This design was run with modified .lib files in place of the original ASAP7 PDK's. Gate delays, capacitances and power were changed (see the excerpt below), so these are not the results of the original ASAP7. The PDK's .lef, .gds and wire RC files are unchanged.

`src/rtl/asym_fifo_pkg.sv`:
```
// rtl/asym_fifo_pkg.sv - shared flush state type and read-word packing for asym_flush_fifo
package asym_fifo_pkg;

  typedef enum logic [1:0] {IDLE, FLUSH, DONE} flush_state_e;

  localparam int unsigned PACK_MAX = 256;
  localparam int unsigned PACK_IW  = 8;

  // units carries the read window oldest-first from bit 0; slots at or beyond take read as zero
  function automatic logic [PACK_MAX-1:0] pack_units(
    input logic [PACK_MAX-1:0] units,
    input int unsigned         take,
    input bit                  lsb_first,
    input int unsigned         wr_w,
    input int unsigned         ratio
  );
    logic [PACK_MAX-1:0] word;
    int unsigned u;
    int unsigned pos;
    word = '0;
    for (int unsigned b = 0; b < PACK_MAX; b++) begin
      u = b / wr_w;
      if (u < take && u < ratio) begin
        pos = lsb_first ? b : (ratio - 1 - u) * wr_w + (b % wr_w);
        word[pos[PACK_IW-1:0]] = units[b];
      end
    end
    return word;
  endfunction

endpackage

```
`src/rtl/asym_fifo_mem.sv`:
```
// rtl/asym_fifo_mem.sv - unit storage with one write port and a wrapping RATIO-unit read window
module asym_fifo_mem #(
  parameter int WR_W  = 4,
  parameter int RATIO = 8,
  parameter int CAP   = 32,
  parameter int AW    = 5
) (
  input  logic                  clk,
  input  logic                  rst,
  input  logic                  wr_en,
  input  logic [AW-1:0]         wr_addr,
  input  logic [WR_W-1:0]       wr_data,
  input  logic [AW-1:0]         rd_addr,
  output logic [RATIO*WR_W-1:0] window
);

  logic [WR_W-1:0] mem [CAP];

  always_ff @(posedge clk or negedge rst) begin
    if (!rst) begin
      for (int i = 0; i < CAP; i++) mem[i] <= '0;
    end else if (wr_en) begin
      mem[wr_addr] <= wr_data;
    end
  end

  // CAP is a power of two, so the address sum wraps naturally
  for (genvar i = 0; i < RATIO; i++) begin : g_win
    assign window[i*WR_W +: WR_W] = mem[rd_addr + AW'(i)];
  end

endmodule

```
`src/rtl/asym_flush_fifo.sv`:
```
// rtl/asym_flush_fifo.sv - narrow-write / wide-read FIFO with flush that emits zero-padded partial words
module asym_flush_fifo
  import asym_fifo_pkg::*;
#(
  parameter int WR_W      = 4,
  parameter int RD_W      = 32,
  parameter int RD_DEPTH  = 4,
  parameter bit LSB_FIRST = 1'b1
) (
  input  logic                                    clk,
  input  logic                                    rst,
  input  logic                                    wr_valid,
  input  logic [WR_W-1:0]                         wr_data,
  output logic                                    wr_ready,
  output logic                                    rd_valid,
  input  logic                                    rd_ready,
  output logic [RD_W-1:0]                         rd_data,
  output logic                                    rd_partial,
  input  logic                                    flush_req,
  output logic                                    flush_done,
  output logic                                    full,
  output logic                                    empty,
  output logic [$clog2(RD_W/WR_W*RD_DEPTH):0]     level
);

  localparam int RATIO = RD_W / WR_W;
  localparam int CAP   = RATIO * RD_DEPTH;
  localparam int PW    = $clog2(CAP) + 1;
  localparam int AW    = PW - 1;
  localparam logic [PW-1:0] RATIO_P = PW'(RATIO);
  localparam logic [PW-1:0] CAP_P   = PW'(CAP);

  flush_state_e state, state_nxt;
  logic [PW-1:0] wr_ptr, rd_ptr, mark, avail, take, rd_ptr_nxt;
  logic wr_fire, rd_fire, in_flush;
  logic [RD_W-1:0] window, packed_word;
  logic [PACK_MAX-1:0] window_ext;

  assign level    = wr_ptr - rd_ptr;
  assign full     = (level == CAP_P);
  assign empty    = (level == '0);
  assign wr_ready = !full;
  assign wr_fire  = wr_valid && wr_ready;

  // During a flush only units older than mark may leave, so the pop may shrink
  assign in_flush   = (state == FLUSH);
  assign avail      = mark - rd_ptr;
  assign take       = (in_flush && avail < RATIO_P) ? avail : RATIO_P;
  assign rd_valid   = (level >= RATIO_P) || (in_flush && rd_ptr != mark);
  assign rd_fire    = rd_valid && rd_ready;
  assign rd_ptr_nxt = rd_fire ? rd_ptr + take : rd_ptr;

  assign window_ext  = PACK_MAX'(window);
  assign packed_word = RD_W'(pack_units(window_ext, 32'(take), LSB_FIRST, WR_W, RATIO));
  assign rd_data     = rd_valid ? packed_word : '0;
  assign rd_partial  = rd_valid && (take < RATIO_P);

  asym_fifo_mem #(
    .WR_W  (WR_W),
    .RATIO (RATIO),
    .CAP   (CAP),
    .AW    (AW)
  ) u_mem (
    .clk     (clk),
    .rst     (rst),
    .wr_en   (wr_fire),
    .wr_addr (wr_ptr[AW-1:0]),
    .wr_data (wr_data),
    .rd_addr (rd_ptr[AW-1:0]),
    .window  (window)
  );

  always_comb begin
    state_nxt  = state;
    flush_done = 1'b0;
    case (state)
      IDLE:    if (flush_req) state_nxt = FLUSH;
      FLUSH:   if (rd_ptr_nxt == mark) state_nxt = DONE;
      DONE: begin
        flush_done = 1'b1;
        state_nxt  = IDLE;
      end
      default: state_nxt = IDLE;
    endcase
  end

  always_ff @(posedge clk or negedge rst) begin
    if (!rst) begin
      state  <= IDLE;
      wr_ptr <= '0;
      rd_ptr <= '0;
      mark   <= '0;
    end else begin
      state  <= state_nxt;
      rd_ptr <= rd_ptr_nxt;
      if (wr_fire) wr_ptr <= wr_ptr + PW'(1);
      // a write in the capture cycle belongs to the flush
      if (state == IDLE && flush_req) mark <= wr_ptr + PW'(wr_fire);
    end
  end

endmodule
```
`config.mk`:
```
export PLATFORM = asap7
export DESIGN_NAME = asym_flush_fifo
export DESIGN_NICKNAME = d
export VERILOG_FILES = /design/src/rtl/asym_fifo_pkg.sv /design/src/rtl/asym_fifo_mem.sv /design/src/rtl/asym_flush_fifo.sv
export SDC_FILE = /design/constraint.sdc
export NUM_CORES = 1
export LEC_CHECK = 0
export ABC_CLOCK_PERIOD_IN_PS = 660
export BC_NLDM_LIB_FILES = /design/modified/asap7sc7p5t_AO_RVT_FF_nldm_211120.lib /design/modified/asap7sc7p5t_INVBUF_RVT_FF_nldm_220122.lib /design/modified/asap7sc7p5t_OA_RVT_FF_nldm_211120.lib /design/modified/asap7sc7p5t_SIMPLE_RVT_FF_nldm_211120.lib /design/modified/asap7sc7p5t_SEQ_RVT_FF_nldm_220123.lib
export BUFFER_PORTS_ARGS = -buffer_cell BUFx2_ASAP7_75t_R
export CAP_MARGIN = 40
export CORE_ASPECT_RATIO = 1.2
export CORE_MARGIN = 1
export CORE_UTILIZATION = 50
export CORNER = BC
export DETAILED_ROUTE_END_ITERATION = 10
export MAX_ROUTING_LAYER = M5
export PLACE_DENSITY = 0.7
export SYNTH_ARGS = -nofsm -noshare
export SYNTH_HDL_FRONTEND = slang
export SYNTH_SLANG_ARGS = --single-unit
```
`constraint.sdc`:
```
# times in ps, capacitances in fF
create_clock -name clk -period 660 [get_ports clk]
set_input_delay 0 -clock clk [delete_from_list [all_inputs] [get_ports clk]]
set_output_delay 0 -clock clk [all_outputs]
set_load 5 [all_outputs]
```
`asap7_excerpts/config.mk`:
```
# Excerpt of asap7/config.mk
# A value set with ?= is a default, which the design's own settings replace.
export DONT_USE_CELLS          = *x1p*_ASAP7* *xp*_ASAP7*
export DONT_USE_CELLS          += SDF* ICG*
export MIN_ROUTING_LAYER       ?= M2
export MIN_CLK_ROUTING_LAYER   ?= M4
export MAX_ROUTING_LAYER       ?= M7
```
`asap7_excerpts/tech.lef`:
```
# Excerpt of asap7/lef/asap7_tech_1x_201209.lef
LAYER M2
  TYPE ROUTING ;
  DIRECTION HORIZONTAL ;
  WIDTH 0.018 ;
  PITCH 0.045 0.036 ;
END M2
LAYER M3
  TYPE ROUTING ;
  DIRECTION VERTICAL ;
  PITCH 0.036 ;
  WIDTH 0.018 ;
END M3
LAYER M4
  TYPE ROUTING ;
  DIRECTION HORIZONTAL ;
  PITCH 0.048 ;
  WIDTH 0.024 ;
END M4
LAYER M5
  TYPE ROUTING ;
  DIRECTION VERTICAL ;
  PITCH 0.048 ;
  WIDTH 0.024 ;
END M5
LAYER M6
  TYPE ROUTING ;
  DIRECTION HORIZONTAL ;
  PITCH 0.064 ;
  WIDTH 0.032 ;
END M6
LAYER M7
  TYPE ROUTING ;
  DIRECTION VERTICAL ;
  PITCH 0.064 ;
  WIDTH 0.032 ;
  TYPE ROUTING ;
  DIRECTION VERTICAL ;
END M7
# Excerpt of asap7/lef/asap7sc7p5t_28_R_1x_220121a.lef
SITE asap7sc7p5t
  CLASS CORE ;
  SIZE 0.054 BY 0.270 ;
END asap7sc7p5t
```
`asap7_excerpts/setRC.tcl`:
```
# Excerpt of asap7/setRC.tcl
# kohm/um and fF/um, for estimates until the routed wires are extracted.
set_layer_rc -layer M2 -resistance 4.62311E-02 -capacitance 1.84542E-01
set_layer_rc -layer M3 -resistance 3.63251E-02 -capacitance 1.53955E-01
set_layer_rc -layer M4 -resistance 2.03083E-02 -capacitance 1.89434E-01
set_layer_rc -layer M5 -resistance 1.93005E-02 -capacitance 1.71593E-01
set_layer_rc -layer M6 -resistance 1.18619E-02 -capacitance 1.76146E-01
set_layer_rc -layer M7 -resistance 1.25311E-02 -capacitance 1.47030E-01
set_wire_rc -signal -resistance 3.23151E-02 -capacitance 1.73323E-01
set_wire_rc -clock -resistance 5.13971E-02 -capacitance 1.44549E-01
```
`asap7_excerpts/modified/cells.lib`:
```
/* modified .lib: these are not the original PDK's values */
/* Excerpt of the modified library that the flow read. Cells: for some kinds of gate, the type with
   the most instances after synthesis (run 1). It also covers part of the worst setup path after
   layout (run 1). Some of that path's arcs have their delay table, with only the index points near
   the path's slews and loads. Where several tables fit an arc's edges, the slowest sets its delay;
   tables that set no delay on this path are left out. Further tables are examples, with their first
   few index points only. Units and nominal conditions, the same in each file, are given once.
   Everything else is left out. */
/* /design/modified/asap7sc7p5t_AO_RVT_FF_nldm_211120.lib (modified) */
library (asap7sc7p5t_AO_RVT_FF_nldm_211120) {
  delay_model : table_lookup;
  capacitive_load_unit (1,ff);
  leakage_power_unit : "1pW";
  time_unit : "1ps";
  voltage_unit : "1V";
  nom_voltage : 0.77;
  lu_table_template (delay_template_7x7_x1) {
    variable_1 : input_net_transition;
    variable_2 : total_output_net_capacitance;
  }
  cell (AO21x1_ASAP7_75t_R) {
    area : 0.08748;
    leakage_power () {
      value : 121.382;
    }
    pin (Y) {
      direction : output;
      function : "(A1 * A2) + (B)";
      max_capacitance : 46.08;
    }
    pin (A1) {
      direction : input;
      capacitance : 0.75641;
    }
    pin (A2) {
      direction : input;
      capacitance : 0.773691;
    }
    pin (B) {
      direction : input;
      capacitance : 0.774045;
    }
  }
  cell (AOI21x1_ASAP7_75t_R) {
    area : 0.11664;
    pin (Y) {
      direction : output;
      function : "(!A1 * !B) + (!A2 * !B)";
      max_capacitance : 23.04;
      timing () {
        related_pin : "B";
        timing_sense : negative_unate;
        timing_type : combinational;
        when : "(A1 * !A2)";
        cell_fall (delay_template_7x7_x1) {
          index_1 ("10, 20");
          index_2 ("5.76, 11.52");
          values ( \
            "9.58224, 15.6103", \
            "11.4486, 17.4988" \
          );
        }
      }
    }
    pin (A1) {
      direction : input;
      capacitance : 1.51254;
    }
    pin (A2) {
      direction : input;
      capacitance : 1.32952;
    }
    pin (B) {
      direction : input;
      capacitance : 1.51478;
    }
  }
}
/* /design/modified/asap7sc7p5t_INVBUF_RVT_FF_nldm_220122.lib (modified) */
library (asap7sc7p5t_INVBUF_RVT_FF_nldm_211120) {
  lu_table_template (delay_template_7x7_x1) {
    variable_1 : input_net_transition;
    variable_2 : total_output_net_capacitance;
  }
  cell (BUFx2_ASAP7_75t_R) {
    area : 0.0729;
    leakage_power () {
      value : 165.259;
    }
    pin (Y) {
      direction : output;
      function : "A";
      max_capacitance : 92.16;
    }
    pin (A) {
      direction : input;
      capacitance : 0.652057;
    }
  }
  cell (BUFx6f_ASAP7_75t_R) {
    area : 0.1458;
    pin (Y) {
      direction : output;
      function : "A";
      max_capacitance : 184.32;
      timing () {
        related_pin : "A";
        timing_sense : positive_unate;
        timing_type : combinational;
        cell_rise (delay_template_7x7_x1) {
          index_1 ("10, 20, 40");
          index_2 ("11.52, 23.04, 46.08");
          values ( \
            "11.1087, 14.5602, 21.2323", \
            "12.7518, 16.2243, 22.91", \
            "15.0522, 18.5235, 25.2412" \
          );
        }
      }
    }
    pin (A) {
      direction : input;
      capacitance : 1.50647;
    }
  }
  cell (INVx1_ASAP7_75t_R) {
    area : 0.04374;
    leakage_power () {
      value : 33.2685;
    }
    pin (Y) {
      direction : output;
      function : "!A";
      max_capacitance : 46.08;
    }
    pin (A) {
      direction : input;
      capacitance : 0.793111;
    }
  }
  cell (INVx3_ASAP7_75t_R) {
    area : 0.0729;
    pin (Y) {
      direction : output;
      function : "!A";
      max_capacitance : 92.16;
      timing () {
        related_pin : "A";
        timing_sense : negative_unate;
        timing_type : combinational;
        cell_fall (delay_template_7x7_x1) {
          index_1 ("20, 40, 80");
          index_2 ("23.04, 46.08, 92.16");
          values ( \
            "24.3695, 41.2475, 75.1038", \
            "30.5718, 47.2615, 81.321", \
            "39.8227, 59.6846, 93.5937" \
          );
        }
      }
    }
    pin (A) {
      direction : input;
      capacitance : 2.27296;
    }
  }
}
/* /design/modified/asap7sc7p5t_OA_RVT_FF_nldm_211120.lib (modified) */
library (asap7sc7p5t_OA_RVT_FF_nldm_211120) {
  lu_table_template (delay_template_7x7_x1) {
    variable_1 : input_net_transition;
    variable_2 : total_output_net_capacitance;
  }
  power_lut_template (power_template_7x7_x1) {
    variable_1 : input_transition_time;
    variable_2 : total_output_net_capacitance;
  }
  cell (OA211x2_ASAP7_75t_R) {
    area : 0.11664;
    leakage_power () {
      value : 141.732;
    }
    pin (Y) {
      direction : output;
      function : "(A1 * B * C) + (A2 * B * C)";
      max_capacitance : 92.16;
      timing () {
        related_pin : "C";
        timing_sense : positive_unate;
        timing_type : combinational;
        when : "(A1 * A2 * B)";
        cell_fall (delay_template_7x7_x1) {
          index_1 ("10, 20");
          index_2 ("1.44, 2.88");
          values ( \
            "20.6428, 22.7436", \
            "23.0049, 25.1092" \
          );
        }
      }
      internal_power () {
        related_pin : "C";
        when : "(!A1 * A2 * B)";
        rise_power (power_template_7x7_x1) {
          index_1 ("5, 10");
          index_2 ("1.44, 2.88, 5.76");
          values ( \
            "0.186241, 0.191109, 0.198603", \
            "0.184514, 0.189217, 0.196776" \
          );
        }
      }
    }
    pin (A1) {
      direction : input;
      capacitance : 0.503284;
    }
    pin (A2) {
      direction : input;
      capacitance : 0.53049;
    }
    pin (B) {
      direction : input;
      capacitance : 0.406426;
    }
    pin (C) {
      direction : input;
      capacitance : 0.415953;
    }
  }
}
/* /design/modified/asap7sc7p5t_SIMPLE_RVT_FF_nldm_211120.lib (modified) */
library (asap7sc7p5t_SIMPLE_RVT_FF_nldm_250407) {
  lu_table_template (delay_template_7x7) {
    variable_1 : input_net_transition;
    variable_2 : total_output_net_capacitance;
  }
  power_lut_template (power_template_7x7) {
    variable_1 : input_transition_time;
    variable_2 : total_output_net_capacitance;
  }
  cell (AND2x2_ASAP7_75t_R) {
    area : 0.08748;
    cell_leakage_power : 123.376;
    leakage_power () {
      value : 123.376;
    }
    pin (Y) {
      direction : output;
      function : "(A * B)";
      max_capacitance : 92.16;
      timing () {
        related_pin : "A";
        timing_sense : positive_unate;
        timing_type : combinational;
        cell_rise (delay_template_7x7) {
          index_1 ("5, 10, 20");
          index_2 ("1.44, 2.88");
          values ( \
            "8.35609, 9.7869", \
            "8.91383, 10.3433", \
            "9.90922, 11.3462" \
          );
        }
      }
    }
    pin (A) {
      direction : input;
      capacitance : 0.689943;
    }
    pin (B) {
      direction : input;
      capacitance : 0.703953;
    }
  }
  cell (FAx1_ASAP7_75t_R) {
    area : 0.20412;
    cell_leakage_power : 154.156;
    leakage_power () {
      value : 154.156;
    }
    pin (CON) {
      direction : output;
      function : "(!A * !B) + (!A * !CI) + (!B * !CI)";
      max_capacitance : 46.08;
    }
    pin (SN) {
      direction : output;
      function : "(A * B * !CI) + (A * !B * CI) + (!A * B * CI) + (!A * !B * !CI)";
      max_capacitance : 46.08;
    }
    pin (A) {
      direction : input;
      capacitance : 2.22718;
    }
    pin (B) {
      direction : input;
      capacitance : 2.44376;
    }
    pin (CI) {
      direction : input;
      capacitance : 1.79991;
    }
  }
  cell (MAJx2_ASAP7_75t_R) {
    area : 0.13122;
    pin (Y) {
      direction : output;
      function : "(A * B) + (A * C) + (B * C)";
      max_capacitance : 92.16;
      timing () {
        related_pin : "C";
        timing_sense : positive_unate;
        timing_type : combinational;
        when : "(!A * B)";
        cell_fall (delay_template_7x7) {
          index_1 ("5, 10, 20, 40");
          index_2 ("1.44, 2.88, 5.76");
          values ( \
            "12.2716, 13.875, 16.5186", \
            "13.1246, 14.7266, 17.3738", \
            "14.6633, 16.2619, 18.9105", \
            "17.1455, 18.7867, 21.483" \
          );
        }
      }
    }
    pin (A) {
      direction : input;
      capacitance : 0.719497;
    }
    pin (B) {
      direction : input;
      capacitance : 1.36326;
    }
    pin (C) {
      direction : input;
      capacitance : 1.174;
    }
  }
  cell (NAND2x1_ASAP7_75t_R) {
    area : 0.08748;
    cell_leakage_power : 81.7855;
    leakage_power () {
      value : 81.7855;
    }
    pin (Y) {
      direction : output;
      function : "(!A) + (!B)";
      max_capacitance : 46.08;
      timing () {
        related_pin : "A";
        timing_sense : negative_unate;
        timing_type : combinational;
        cell_rise (delay_template_7x7) {
          index_1 ("5, 10, 20");
          index_2 ("0.72, 1.44");
          values ( \
            "4.73051, 5.95189", \
            "5.73033, 6.959", \
            "7.49952, 8.96145" \
          );
        }
      }
      internal_power () {
        related_pin : "B";
        rise_power (power_template_7x7) {
          index_1 ("5, 10, 20");
          index_2 ("0.72, 1.44, 2.88");
          values ( \
            "0.168345, 0.184055, 0.19843", \
            "0.15354, 0.167171, 0.183025", \
            "0.148307, 0.156461, 0.1674" \
          );
        }
      }
    }
    pin (A) {
      direction : input;
      capacitance : 1.38109;
    }
    pin (B) {
      direction : input;
      capacitance : 1.3831;
    }
  }
  cell (NOR2x1_ASAP7_75t_R) {
    area : 0.08748;
    cell_leakage_power : 47.2491;
    leakage_power () {
      value : 47.2491;
    }
    pin (Y) {
      direction : output;
      function : "(!A * !B)";
      max_capacitance : 46.08;
      timing () {
        related_pin : "A";
        timing_sense : negative_unate;
        timing_type : combinational;
        cell_rise (delay_template_7x7) {
          index_1 ("5, 10");
          index_2 ("0.72, 1.44, 2.88");
          values ( \
            "7.2763, 9.30214, 13.2644", \
            "8.58328, 10.6738, 14.6559" \
          );
        }
      }
    }
    pin (A) {
      direction : input;
      capacitance : 1.13302;
    }
    pin (B) {
      direction : input;
      capacitance : 1.14836;
    }
  }
  cell (OR3x1_ASAP7_75t_R) {
    area : 0.08748;
    cell_leakage_power : 155.078;
    leakage_power () {
      value : 155.078;
    }
    pin (Y) {
      direction : output;
      function : "(A) + (B) + (C)";
      max_capacitance : 46.08;
      timing () {
        related_pin : "A";
        timing_sense : positive_unate;
        timing_type : combinational;
        cell_fall (delay_template_7x7) {
          index_1 ("10, 20, 40");
          index_2 ("5.76, 11.52");
          values ( \
            "19.3925, 27.3237", \
            "21.0452, 28.978", \
            "23.8294, 31.8064" \
          );
        }
      }
    }
    pin (A) {
      direction : input;
      capacitance : 0.601399;
    }
    pin (B) {
      direction : input;
      capacitance : 0.564132;
    }
    pin (C) {
      direction : input;
      capacitance : 0.594567;
    }
  }
  cell (TIEHIx1_ASAP7_75t_R) {
    area : 0.04374;
    cell_leakage_power : 1.32321;
    leakage_power () {
      value : 1.32321;
    }
    pin (H) {
      direction : output;
      function : "1";
    }
  }
  cell (XNOR2x2_ASAP7_75t_R) {
    area : 0.16038;
    cell_leakage_power : 197.587;
    leakage_power () {
      value : 197.587;
    }
    pin (Y) {
      direction : output;
      function : "(A * B) + (!A * !B)";
      max_capacitance : 92.16;
      timing () {
        related_pin : "B";
        timing_sense : non_unate;
        timing_type : combinational;
        cell_rise (delay_template_7x7) {
          index_1 ("5, 10");
          index_2 ("1.44, 2.88");
          values ( \
            "15.2103, 16.9151", \
            "16.311, 18.0106" \
          );
        }
      }
    }
    pin (A) {
      direction : input;
      capacitance : 1.10388;
    }
    pin (B) {
      direction : input;
      capacitance : 1.03463;
    }
  }
}
/* /design/modified/asap7sc7p5t_SEQ_RVT_FF_nldm_220123.lib (modified) */
library (asap7sc7p5t_SEQ_RVT_FF_nldm_220123) {
  lu_table_template (delay_template_7x7) {
    variable_1 : input_net_transition;
    variable_2 : total_output_net_capacitance;
  }
  power_lut_template (passive_power_template_7x1) {
    variable_1 : input_transition_time;
  }
  cell (DFFASRHQNx1_ASAP7_75t_R) {
    area : 0.37908;
    leakage_power () {
      value : 367.995;
    }
    pin (QN) {
      direction : output;
      function : "IQN";
      max_capacitance : 46.08;
      timing () {
        related_pin : "CLK";
        timing_sense : non_unate;
        timing_type : rising_edge;
        cell_rise (delay_template_7x7) {
          index_1 ("5, 10");
          index_2 ("1.44, 2.88");
          values ( \
            "37.2377, 42.601", \
            "38.6409, 44.0067" \
          );
        }
      }
    }
    pin (CLK) {
      direction : input;
      capacitance : 0.598751;
      internal_power () {
        when : "(!D * !RESETN * !SETN * !QN)";
        rise_power (passive_power_template_7x1) {
          index_1 ("5, 10");
          values ( \
            "0.34119, 0.336253" \
          );
        }
      }
    }
    pin (D) {
      direction : input;
      capacitance : 0.741881;
    }
    pin (RESETN) {
      direction : input;
      capacitance : 0.955462;
    }
    pin (SETN) {
      direction : input;
      capacitance : 1.38571;
    }
    ff (IQN,IQNN) {
      clear : "!SETN";
      clocked_on : "CLK";
      next_state : "!D";
      preset : "!RESETN";
    }
  }
}
```
(results with the modified .lib)
======== The excerpt's cells in the synthesized netlist (run 1) ========
cells by type
  cell                           number  area (sq um)
  OA211x2                        214     24.961
  NAND2x1                        210     18.371
  AO21x1                         190     16.621
  DFFASRHQNx1                    148     56.104
  BUFx2                          136     9.914
  AND2x2                         115     10.060
  OR3x1                          110     9.623
  INVx1                          88      3.849
  NOR2x1                         83      7.261
  AOI21x1                        47      5.482
  XNOR2x2                        34      5.453
  FAx1                           4       0.816
  MAJx2                          4       0.525
  BUFx6f                         1       0.146
  INVx3                          1       0.073
  TIEHIx1                        1       0.044
  types not in the excerpt (24)  280     28.985
  total                          1666    198.288

======== Cell delays on the worst setup path of the routed design (run 1) ========
Loads are pin plus wire capacitance. Wire resistance can move a delay away from a plain table lookup.
launch
  path kind ............................... register to output
  launch clock arrival .................... 46.1 ps
arcs
  cell         timing arc  edge in and out  input wire delay (ps)  input transition (ps)  fanout  load (fF)  cell delay (ps)  arrival at the output (ps)
  DFFASRHQNx1  CLK to QN   rise to rise     0.0                    9.5                    1       1.56       38.9             85.0
  BUFx6f       A to Y      rise to rise     0.1                    17.6                   32      35.33      12.2             97.3
  BUFx16f      A to Y      rise to rise     3.8                    30.0                   93      90.53      13.7             114.8
  INVx3        A to Y      rise to fall     21.6                   76.8                   42      55.41      54.5             190.9
  FAx1         A to CON    fall to rise     26.1                   133.6                  1       0.87       21.2             238.1
  INVx1        A to Y      rise to fall     0.1                    28.2                   2       3.34       16.3             254.5
  MAJx2        C to Y      fall to fall     0.3                    21.8                   1       1.52       14.9             269.7
  MAJx2        C to Y      fall to fall     0.2                    7.0                    1       1.92       13.1             283.0
  FAx1         CI to CON   fall to rise     0.2                    7.3                    1       1.17       10.4             293.6
  XNOR2x2      B to Y      rise to fall     0.1                    24.0                   1       1.01       20.5             314.2
  XNOR2x2      B to Y      fall to rise     0.1                    5.9                    2       1.53       15.5             329.8
  INVx1        A to Y      rise to fall     0.0                    7.1                    4       3.93       12.0             341.8
  OR3x1        A to Y      fall to fall     0.5                    20.9                   8       6.61       22.0             364.2
  INVx1        A to Y      fall to rise     0.2                    22.6                   1       1.61       11.9             376.4
  AOI21x1      B to Y      rise to fall     0.1                    14.7                   7       6.83       10.7             387.2
  OA31x2       B1 to Y     fall to fall     0.2                    29.7                   4       3.40       22.0             409.4
  OA211x2      C to Y      fall to fall     0.6                    11.5                   1       0.87       20.1             430.1
  BUFx2        A to Y      fall to fall     0.1                    7.5                    1       5.38       12.3             442.5
end of the path
  arrival ................................. 443.1 ps
  required time ........................... 660.0 ps
  slack ................................... 216.9 ps

(results with the modified .lib)
==> impl_metrics.py, run 1 <==
metrics = {
    "placed_design": {
        "portBuffers": 52,
        "place_area_um2": 206,
        "hpwlAfterDp_um": 4000,
        "post-place-cells": 1901,
        "place_congestion": 0.777,
        "pre_cts_ws_ps": 294,
    },
    "drt": {
        "drt_iter0_drc": 530,
        "avgViaCountPerCell": 8.27,
        "routedWlPerCell_um": 2.77,
        "antenna_left": 0,
        "drc_errors": 0,
        "firstDrtPassIters": 6,
        "drt_wl_total_um": 5470,
        "num_vias": 16329,
    },
    "finish": {
        "final_nets": 1815,
        "drive_gt1_frac": 0.404,
        "final_area_um2": 218,
        "final_cells": 1975,
        "antenna_cells": 0,
        "area_growth_pct": 9.84,
    },
    "setup_path": {
        "crit_path_frequent_cell": "INVx1",
        "cp-start-kind": "register",
        "reg2reg_depth": 15,
        "cp_top_family": "buffers and inverters",
        "path_max_fanout": 93,
        "cp-end-kind": "primary output",
        "crit_chain": "BUFx6f -> BUFx16f -> INVx3 -> FAx1 -> INVx1 -> MAJx2 -> MAJx2 -> FAx1 -> XNOR2x2 -> XNOR2x2 -> INVx1 -> OR3x1 -> INVx1 -> AOI21x1 -> OA31x2 -> OA211x2 -> BUFx2",
        "timing.rr.end": "u_mem.mem[108]",
        "slowest_delay_ps": 55,
        "path_class": "reg2out",
        "crit_slowest_cell": "INVx3",
        "rrSetupSlack_ps": 263,
        "worstPathBufferInverterCount": 7,
        "r2r-start": "rd_ptr[1]",
        "crit_arrival_ps": 443,
        "cp.required_ps": 660,
    },
    "floorplanning": {
        "initial_core_util": 0.506,
        "die_y_um": 23.8,
        "die-area_um2": 481,
        "rows": 80,
        "core_um2": 392,
        "io_pins": 53,
        "die_w_um": 20.2,
    },
    "status": {
        "outcome": "completed",
    },
    "synth": {
        "seq_area_frac_synth": 0.283,
        "synth_warnings": 1,
        "ys.flop_type": "DFFASRHQNx1",
        "syn_inst": 1666,
        "synth_cell_types": 40,
        "async_reset_ff_frac": 1.00,
        "syn_avg_cell_area_um2": 0.119,
        "netlist_area_um2": 198,
        "ys_ff_latch": 148,
    },
    "timing": {
        "slew_headroom": 0.490,
        "clock_skew_ps": 11.6,
        "finalSetupViolations": 0,
        "setup_tns_ps": 0,
        "period_share": 0.671,
        "fin_crit_ps": 443,
        "final_hold_viol_count": 0,
        "fmax_mhz": 2260,
        "setup_slack_ps": 217,
        "rsz0062_at_grt": "false",
        "finalMaxSlewViolations": 0,
        "tightestPinTransition_ps": 163,
    },
    "cts": {
        "cts_tree": "built",
        "cts-root-buf": "BUFx8",
        "numCtsBuffers": 17,
        "cts_sinks": 148,
        "cts_buffer_depth": 2,
        "cts_setup_buffers": 0,
        "ctsResizeCount": 0,
        "hold_buffers": 35,
        "clock_latency_ps": 47,
        "cts_max_level": 4,
        "clkTransAtPathRegs_ps": 9,
    },
    "grt": {
        "grt_start_max_net_pins": 108,
        "grt_first_pass_wirelength_um": 7990,
        "use_m3": 0.283,
        "grt_use_total": 0.177,
        "grt_use_m2": 0.315,
        "globalRoutem4Util": 0.0299,
        "grt_overflow_total": 0,
        "grt_pass1_vias": 13634,
        "busiest_layer": "M2",
    },
    "hold_path": {
        "min_path_type": "in2reg",
        "min_path_cells": 5,
        "holdCritStartpoint": "wr_data[0]",
        "hold_end": "u_mem.mem[64]",
    },
    "run": {
        "cap_violations": 0,
    },
}
==> cell type report <==
| type | count | area [um^2] |
|---|---|---|
| Clock buffer | 17 | 5.31 |
| Clock inverter | 15 | 3.48 |
| Fill cell | 2096 | 174 |
| Inverter | 93 | 4.21 |
| Multi-Input combinational cell | 1284 | 128 |
| Sequential cell | 148 | 56.1 |
| Tap cell | 160 | 4.67 |
| Tie cell | 148 | 6.47 |
| Timing Repair Buffer | 110 | 9.99 |
==> state kept, by name, summed over array words and instances (netlist names) <==
signal	count
wr_ptr	6
mark	6
rd_ptr	6
state	2
u_mem.mem	128
==> worst min-delay path, stage by stage <==
cell	delay [ps]
BUFx2	7
BUFx2	7
BUFx2	7
BUFx2	15
OA21x2	17
==> synthesized netlist by cell type (2+ instances only) <==
library cell  instances  area (um^2)
AND3x1               32         2.80
AND4x1                5        0.510
NAND2x1             210         18.4
BUFx4f                2        0.233
AO21x1              190         16.6
AOI211x1              2        0.350
OAI21x1               2        0.233
AO221x1               2        0.292
NOR3x1                2        0.321
INVx1                88         3.85
INVx2                 3        0.175
OA31x2                2        0.437
FAx1                  4        0.816
MAJx2                 4        0.525
OA21x2              134         13.7
AND2x2              115         10.1
OR4x1                 5        0.510
OA211x2             214         25.0
NOR2x1               83         7.26
AOI21x1              47         5.48
AO211x2               2        0.467
XOR2x2               12         1.92
OR3x1               110         9.62
BUFx2               136         9.91
DFFASRHQNx1         148         56.1
OR2x2                65         5.69
XNOR2x2              34         5.45
==> layer usage <==
metal / wire length (um) / up-vias
M4: 619 / 87
M6: 0 / 0
M3: 2780 / 1237
M7: 0 / -
M1: - / 5893
M2: 1920 / 9112
M5: 148 / 0
==> how the worst max path moves through the flow <==
stage	start	end	slack, ps	cells after the start
floorplan	rd_ptr[1]	state[0]	330	15
global placement	rd_ptr[1]	rd_data[17]	284	16
detailed placement	rd_ptr[1]	rd_data[17]	294	17
CTS	rd_ptr[1]	rd_data[17]	248	17
global route	rd_ptr[1]	rd_data[17]	204	17
finish	rd_ptr[1]	rd_data[18]	217	17
==> placed cells by master (no fill, tap or decap), types with 3 or more instances in the layout <==
cell type,n
OA211x2,214
NAND2x1,210
AO21x1,190
DFFASRHQNx1,148
TIEHIx1,148
OA21x2,134
AND2x2,115
OR3x1,110
BUFx2,93
INVx1,88
NOR2x1,83
OR2x2,65
AOI21x1,47
XNOR2x2,34
AND3x1,32
BUFx16f,22
XOR2x2,12
BUFx3,7
OR4x1,5
AND4x1,5
CKINVDCx6p67,5
MAJx2,4
FAx1,4
INVx3,3
INVx5,3
BUFx6f,3
==> kinds of logic (layout without fill, tap and decap cells) <==
group | Yosys count | in the layout | share of synthesized area
buffers and inverters | 233 | 235 | 0.0735
xor gates and xnor gates | 47 | 47 | 0.0381
AOI/OAI and AO/OA | 600 | 600 | 0.319
other | 1 | 148 | 0.000221
and+or+nand+nor | 629 | 629 | 0.280
DFF | 148 | 148 | 0.283
adders and majority gates | 8 | 8 | 0.00676
==> per-stage QoR <==
step           hold slack [ps]  utilization
2_1_floorplan            -15.6            -
3_3_place_gp              19.0        0.520
3_5_place_dp              20.5        0.525
4_1_cts                 0.0246        0.554
5_1_grt                   2.07        0.556
6_report                  2.85        0.556
Power of run 1 is not shown: default switching activity piles up to over one toggle a cycle in this logic, so the estimate is an artifact.
==> inputs of run 2 (changes only) <==
--- a/config.mk
+++ b/config.mk
@@ -5,7 +5,7 @@
 export SDC_FILE = /design/constraint.sdc
 export NUM_CORES = 1
 export LEC_CHECK = 0
-export ABC_CLOCK_PERIOD_IN_PS = 660
+export ABC_CLOCK_PERIOD_IN_PS = 430
 export BC_NLDM_LIB_FILES = /design/modified/asap7sc7p5t_AO_RVT_FF_nldm_211120.lib /design/modified/asap7sc7p5t_INVBUF_RVT_FF_nldm_220122.lib /design/modified/asap7sc7p5t_OA_RVT_FF_nldm_211120.lib /design/modified/asap7sc7p5t_SIMPLE_RVT_FF_nldm_211120.lib /design/modified/asap7sc7p5t_SEQ_RVT_FF_nldm_220123.lib
 export BUFFER_PORTS_ARGS = -buffer_cell BUFx2_ASAP7_75t_R
 export CAP_MARGIN = 40
==> constraint.sdc (replaced) <==
# times in ps, capacitances in fF
create_clock -name clk -period 430 [get_ports clk]
set_input_delay 0 -clock clk [delete_from_list [all_inputs] [get_ports clk]]
set_output_delay 0 -clock clk [all_outputs]
set_load 5 [all_outputs]
(results with the modified .lib)
==> impl_metrics.py, run 2 (same netlist as run 1, synthesis figures left out) <==
metrics = {
    "placed_design": {
        "post-place-cells": 1899,
        "hpwlAfterDp_um": 3920,
        "portBuffers": 52,
        "place_congestion": 0.746,
    },
    "cts": {
        "cts_tree": "built",
        "cts_buffer_depth": 2,
        "cts_sinks": 148,
        "cts_max_level": 4,
        "cts_setup_buffers": 0,
        "numCtsBuffers": 17,
        "cts-root-buf": "BUFx8",
        "clock_latency_ps": 44,
        "clkTransAtPathRegs_ps": 13,
    },
    "timing": {
        "finalSetupViolations": 0,
        "fin_crit_ps": 345,
        "fmax_mhz": 2900,
        "slew_headroom": 0.209,
        "setup_tns_ps": 0,
        "period_share": 0.802,
        "clock_skew_ps": 8.28,
        "finalMaxSlewViolations": 0,
        "tightestPinTransition_ps": 253,
        "rsz0062_at_grt": "false",
        "holdWs_ps": -2.31,
        "final_hold_viol_count": 8,
    },
    "drt": {
        "routedWlPerCell_um": 2.76,
        "drc_errors": 0,
        "drt_wl_total_um": 5440,
        "num_vias": 16206,
        "firstDrtPassIters": 4,
        "antenna_left": 0,
        "avgViaCountPerCell": 8.24,
        "drt_iter0_drc": 570,
    },
    "grt": {
        "grt_first_pass_wirelength_um": 7990,
        "grt_start_max_net_pins": 136,
        "busiest_layer": "M2",
        "globalRoutem4Util": 0.0313,
        "grt_use_m2": 0.309,
        "grt_use_total": 0.176,
        "grt_pass1_vias": 13727,
        "grt_overflow_total": 0,
        "use_m3": 0.288,
    },
    "finish": {
        "seqCellArea_um2": 56.1,
        "area_growth_pct": 9.05,
        "final_common_cell": "OA211x2",
        "fin_util": 0.552,
        "final_nets": 1807,
        "antenna_cells": 0,
        "largest_register_ffs": 128,
        "drive_gt1_frac": 0.401,
        "fill_cells": 2123,
        "largest-register": "u_mem.mem",
        "multi_input_comb_area_um2": 128,
        "mostFrequentLayoutCells": "OA211x2, NAND2x1, AO21x1",
        "final_cells": 1967,
    },
    "setup_path": {
        "path_class": "reg2out",
        "cp-start-kind": "register",
        "crit_slowest_cell": "OA211x2",
        "cp.required_ps": 430,
        "rrSetupSlack_ps": 127,
        "slowest_delay_ps": 59,
        "path_max_fanout": 125,
        "cp-end-kind": "primary output",
        "crit_chain": "INVx5 -> BUFx6f -> BUFx24 -> OA211x2 -> AO21x1 -> OR2x2 -> OA21x2 -> AO21x1 -> OR2x2 -> OA211x2 -> BUFx2",
        "crit_arrival_ps": 345,
    },
    "status": {
        "outcome": "finished, violations left",
        "violations": "hold timing",
    },
    "floorplanning": {
        "io_pins": 53,
        "die-area_um2": 481,
        "initial_core_util": 0.506,
        "core_um2": 392,
        "die_y_um": 23.8,
        "die_w_um": 20.2,
        "rows": 80,
    },
    "run": {
        "cap_violations": 0,
    },
    "hold_path": {
        "min_path_type": "in2reg",
    },
}
run 2: cell count changes in the layout (fill, tap and decap cells not counted), moves of 3 or more:
cell          change
BUFx2             -8
CKINVDCx5p33      +3
BUFx6f            +3
CKINVDCx6p67      -5
run 2: metal layers:
| metal | wire length (um) | part of all wire |
|---|---|---|
| M2 | 1900 | 0.35 |
| M3 | 2800 | 0.52 |
| M4 | 614 | 0.11 |
| M5 | 120 | 0.022 |
| M6 | 0 | 0 |
| M7 | 0 | 0 |
run 2: critical path, delay by kind of cell (launching register included):
kind,cells,cell delay (ps)
DFF,1,53
AOI/OAI and AO/OA,5,106
and+or+nand+nor,2,18
buffers and inverters,4,46
run 2: worst paths after layout:
check / startpoint / endpoint / cells after the start
max: rd_ptr[0] / rd_data[3] / 11
min: wr_data[2] / u_mem.mem[82] / 5
max reg2reg: wr_ptr[0] / state[0] / 15
min reg2reg: u_mem.mem[4] / u_mem.mem[4] / 2
max in group asynchronous: rst / u_mem.mem[19] / 9
min in group asynchronous: rst / u_mem.mem[36] / 7
run 2: layout make-up:
class                           count  share of cell area
Timing Repair Buffer              102              0.0447
Clock buffer                       19              0.0256
Sequential cell                   148               0.259
Inverter                           93              0.0195
Tap cell                          160              0.0216
Clock inverter                     13             0.00930
Tie cell                          148              0.0299
Multi-Input combinational cell   1284               0.590
run 2: timing repair:
action / 4_1_cts / 5_1_grt
hold buffers: 32 / 1
hold endpoints to repair: 215 / 1
resized for setup: 0 / 0
run 2: per-stage QoR:
step / setup WS (ps) / cell area [um^2] / hold slack, ps
after floorplan: 100 / 205 / -15.6
after global placement: 137 / 204 / 18.1
after detailed placement: 134 / 205 / 10.9
after CTS: 93.0 / 215 / 0.363
after global routing: 82.3 / 216 / 0.101
final: 85.1 / 216 / -2.31
Power of run 2 is left out for the same reason.
==> inputs of run 3 (changes only) <==
--- a/config.mk
+++ b/config.mk
@@ -5,7 +5,7 @@
 export SDC_FILE = /design/constraint.sdc
 export NUM_CORES = 1
 export LEC_CHECK = 0
-export ABC_CLOCK_PERIOD_IN_PS = 430
+export ABC_CLOCK_PERIOD_IN_PS = 320
 export BC_NLDM_LIB_FILES = /design/modified/asap7sc7p5t_AO_RVT_FF_nldm_211120.lib /design/modified/asap7sc7p5t_INVBUF_RVT_FF_nldm_220122.lib /design/modified/asap7sc7p5t_OA_RVT_FF_nldm_211120.lib /design/modified/asap7sc7p5t_SIMPLE_RVT_FF_nldm_211120.lib /design/modified/asap7sc7p5t_SEQ_RVT_FF_nldm_220123.lib
 export BUFFER_PORTS_ARGS = -buffer_cell BUFx2_ASAP7_75t_R
 export CAP_MARGIN = 40
==> constraint.sdc (replaced) <==
# times in ps, capacitances in fF
create_clock -name clk -period 320 [get_ports clk]
set_input_delay 0 -clock clk [delete_from_list [all_inputs] [get_ports clk]]
set_output_delay 0 -clock clk [all_outputs]
set_load 5 [all_outputs]
(results with the modified .lib)
==> impl_metrics.py, run 3 (same netlist as run 1, synthesis figures left out) <==
metrics = {
    "status": {
        "outcome": "finished, violations left",
        "violations": "hold timing",
    },
    "drt": {
        "wl_m2_um": 1880,
        "avgViaCountPerCell": 8.24,
        "m4_length_um": 646,
        "route.m3.wl_um": 2740,
        "drt_iter0_drc": 583,
        "antenna_left": 0,
        "firstDrtPassIters": 4,
        "drt_wl_total_um": 5440,
        "dr.max_layer_used": "M5",
        "num_vias": 16270,
        "routedWlPerCell_um": 2.75,
        "drc_errors": 0,
    },
    "finish": {
        "drive_gt1_frac": 0.404,
        "largest-register": "u_mem.mem",
        "largest_register_ffs": 128,
        "antenna_cells": 0,
        "final_common_cell": "OA211x2",
        "mostFrequentLayoutCells": "OA211x2, NAND2x1, AO21x1",
        "final_nets": 1815,
        "final_cells": 1975,
        "final_area_um2": 217,
        "area_growth_pct": 9.25,
    },
    "cts": {
        "clock_latency_ps": 41,
        "cts_max_level": 4,
        "cts_tree": "built",
        "clkTransAtPathRegs_ps": 11,
        "cts-root-buf": "BUFx8",
        "cts_buffer_depth": 2,
        "numCtsBuffers": 17,
        "cts_sinks": 148,
    },
    "timing": {
        "tightestPinTransition_ps": 261,
        "finalMaxSlewViolations": 0,
        "fin_crit_ps": 309,
        "fmax_mhz": 3230,
        "rsz0062_at_grt": "false",
        "holdWs_ps": -1.40,
        "finalSetupViolations": 0,
        "final_hold_viol_count": 2,
        "clock_skew_ps": 5.74,
        "setup_tns_ps": 0,
        "slew_headroom": 0.185,
        "period_share": 0.967,
        "setup_slack_ps": 10.5,
    },
    "placed_design": {
        "pre_cts_ws_ps": 44.3,
        "place_area_um2": 205,
        "portBuffers": 52,
        "hpwlAfterDp_um": 3890,
        "place_congestion": 0.748,
        "post-place-cells": 1905,
    },
    "floorplanning": {
        "die_y_um": 23.8,
        "die_w_um": 20.2,
        "die-area_um2": 481,
        "io_pins": 53,
        "initial_core_util": 0.506,
        "rows": 80,
        "core_um2": 392,
    },
    "setup_path": {
        "path_class": "reg2out",
        "crit_path_frequent_cell": "INVx1",
        "endpoint": "rd_data[18]",
        "path_max_fanout": 8,
        "cp-end-kind": "primary output",
        "reg2reg_depth": 17,
        "crit_slowest_cell": "DFFASRHQNx1",
        "cp-start-kind": "register",
        "r2r-start": "rd_ptr[0]",
        "timing.rr.end": "state[0]",
        "cp.required_ps": 320,
        "crit_arrival_ps": 309,
        "slowest_delay_ps": 36,
        "rrSetupSlack_ps": 47,
        "cp-startpoint": "rd_ptr[0]",
        "crit_chain": "BUFx3 -> INVx5 -> AND2x2 -> FAx1 -> INVx1 -> MAJx2 -> MAJx2 -> FAx1 -> XNOR2x2 -> XNOR2x2 -> INVx1 -> OR3x2 -> INVx1 -> AOI21x1 -> OA31x2 -> OA211x2 -> BUFx2",
    },
    "grt": {
        "grt_pass1_vias": 13717,
        "grt_overflow_total": 0,
        "grt_first_pass_wirelength_um": 7940,
        "grt_start_max_net_pins": 136,
        "grt_use_total": 0.174,
    },
    "hold_path": {
        "min_path_type": "in2reg",
    },
    "run": {
        "cap_violations": 0,
    },
}
## run 3: metal layers
layer  vias up  track usage
M2        9041        0.308
M3        1228        0.279
M6           0            -
M5           0       0.0318
M7           -            -
M1        5893            -
M4         108       0.0312
## run 3: worst min-delay path by stage
| stage | startpoint | end | slack, ps | cells after the start |
|---|---|---|---|---|
| after global routing | wr_data[1] | u_mem.mem[81] | 3 | 5 |
| after detailed placement | rst | u_mem.mem[33] | 3 | 1 |
| after global placement | rst | u_mem.mem[35] | 5 | 1 |
| after CTS | rd_ready | rd_ptr[3] | 1 | 6 |
| final | wr_data[2] | u_mem.mem[86] | -1 | 5 |
| after floorplan | rst | mark[0] | -16 | 0 |
## run 3: cell type report
type / count / area (um^2)
flip-flops and latches: 148 / 56.1
repair buffers: 110 / 9.52
tie cells: 148 / 6.47
clock buffers: 18 / 5.38
fillers: 2119 / 175
clock inverters: 14 / 2.70
multi-input cells: 1284 / 128
well taps: 160 / 4.67
inverters: 93 / 4.21
## run 3: worst max-delay path: cells and delay by family (launching register included)
| kind | cells | cell delay, ps |
|---|---|---|
| compound gates | 3 | 52 |
| xor+xnor | 2 | 36 |
| fa+ha+maj | 4 | 47 |
| buf+inv | 6 | 65 |
| flops | 1 | 36 |
| simple gates | 2 | 30 |
## run 3: per-stage QoR
stage	utilization	hold WS [ps]
2_1_floorplan	-	-15.6
3_3_place_gp	0.523	4.73
3_5_place_dp	0.523	2.82
4_1_cts	0.550	1.02
5_1_grt	0.553	2.71
6_report	0.553	-1.40
## run 3: timing repair
action                                  CTS  global route
resized for setup                         0             7
setup buffers                             0             2
endpoints found under the setup margin    0            32
hold endpoints to repair                218             2
hold buffers                             33             1
Power of run 3 is left out for the same reason.
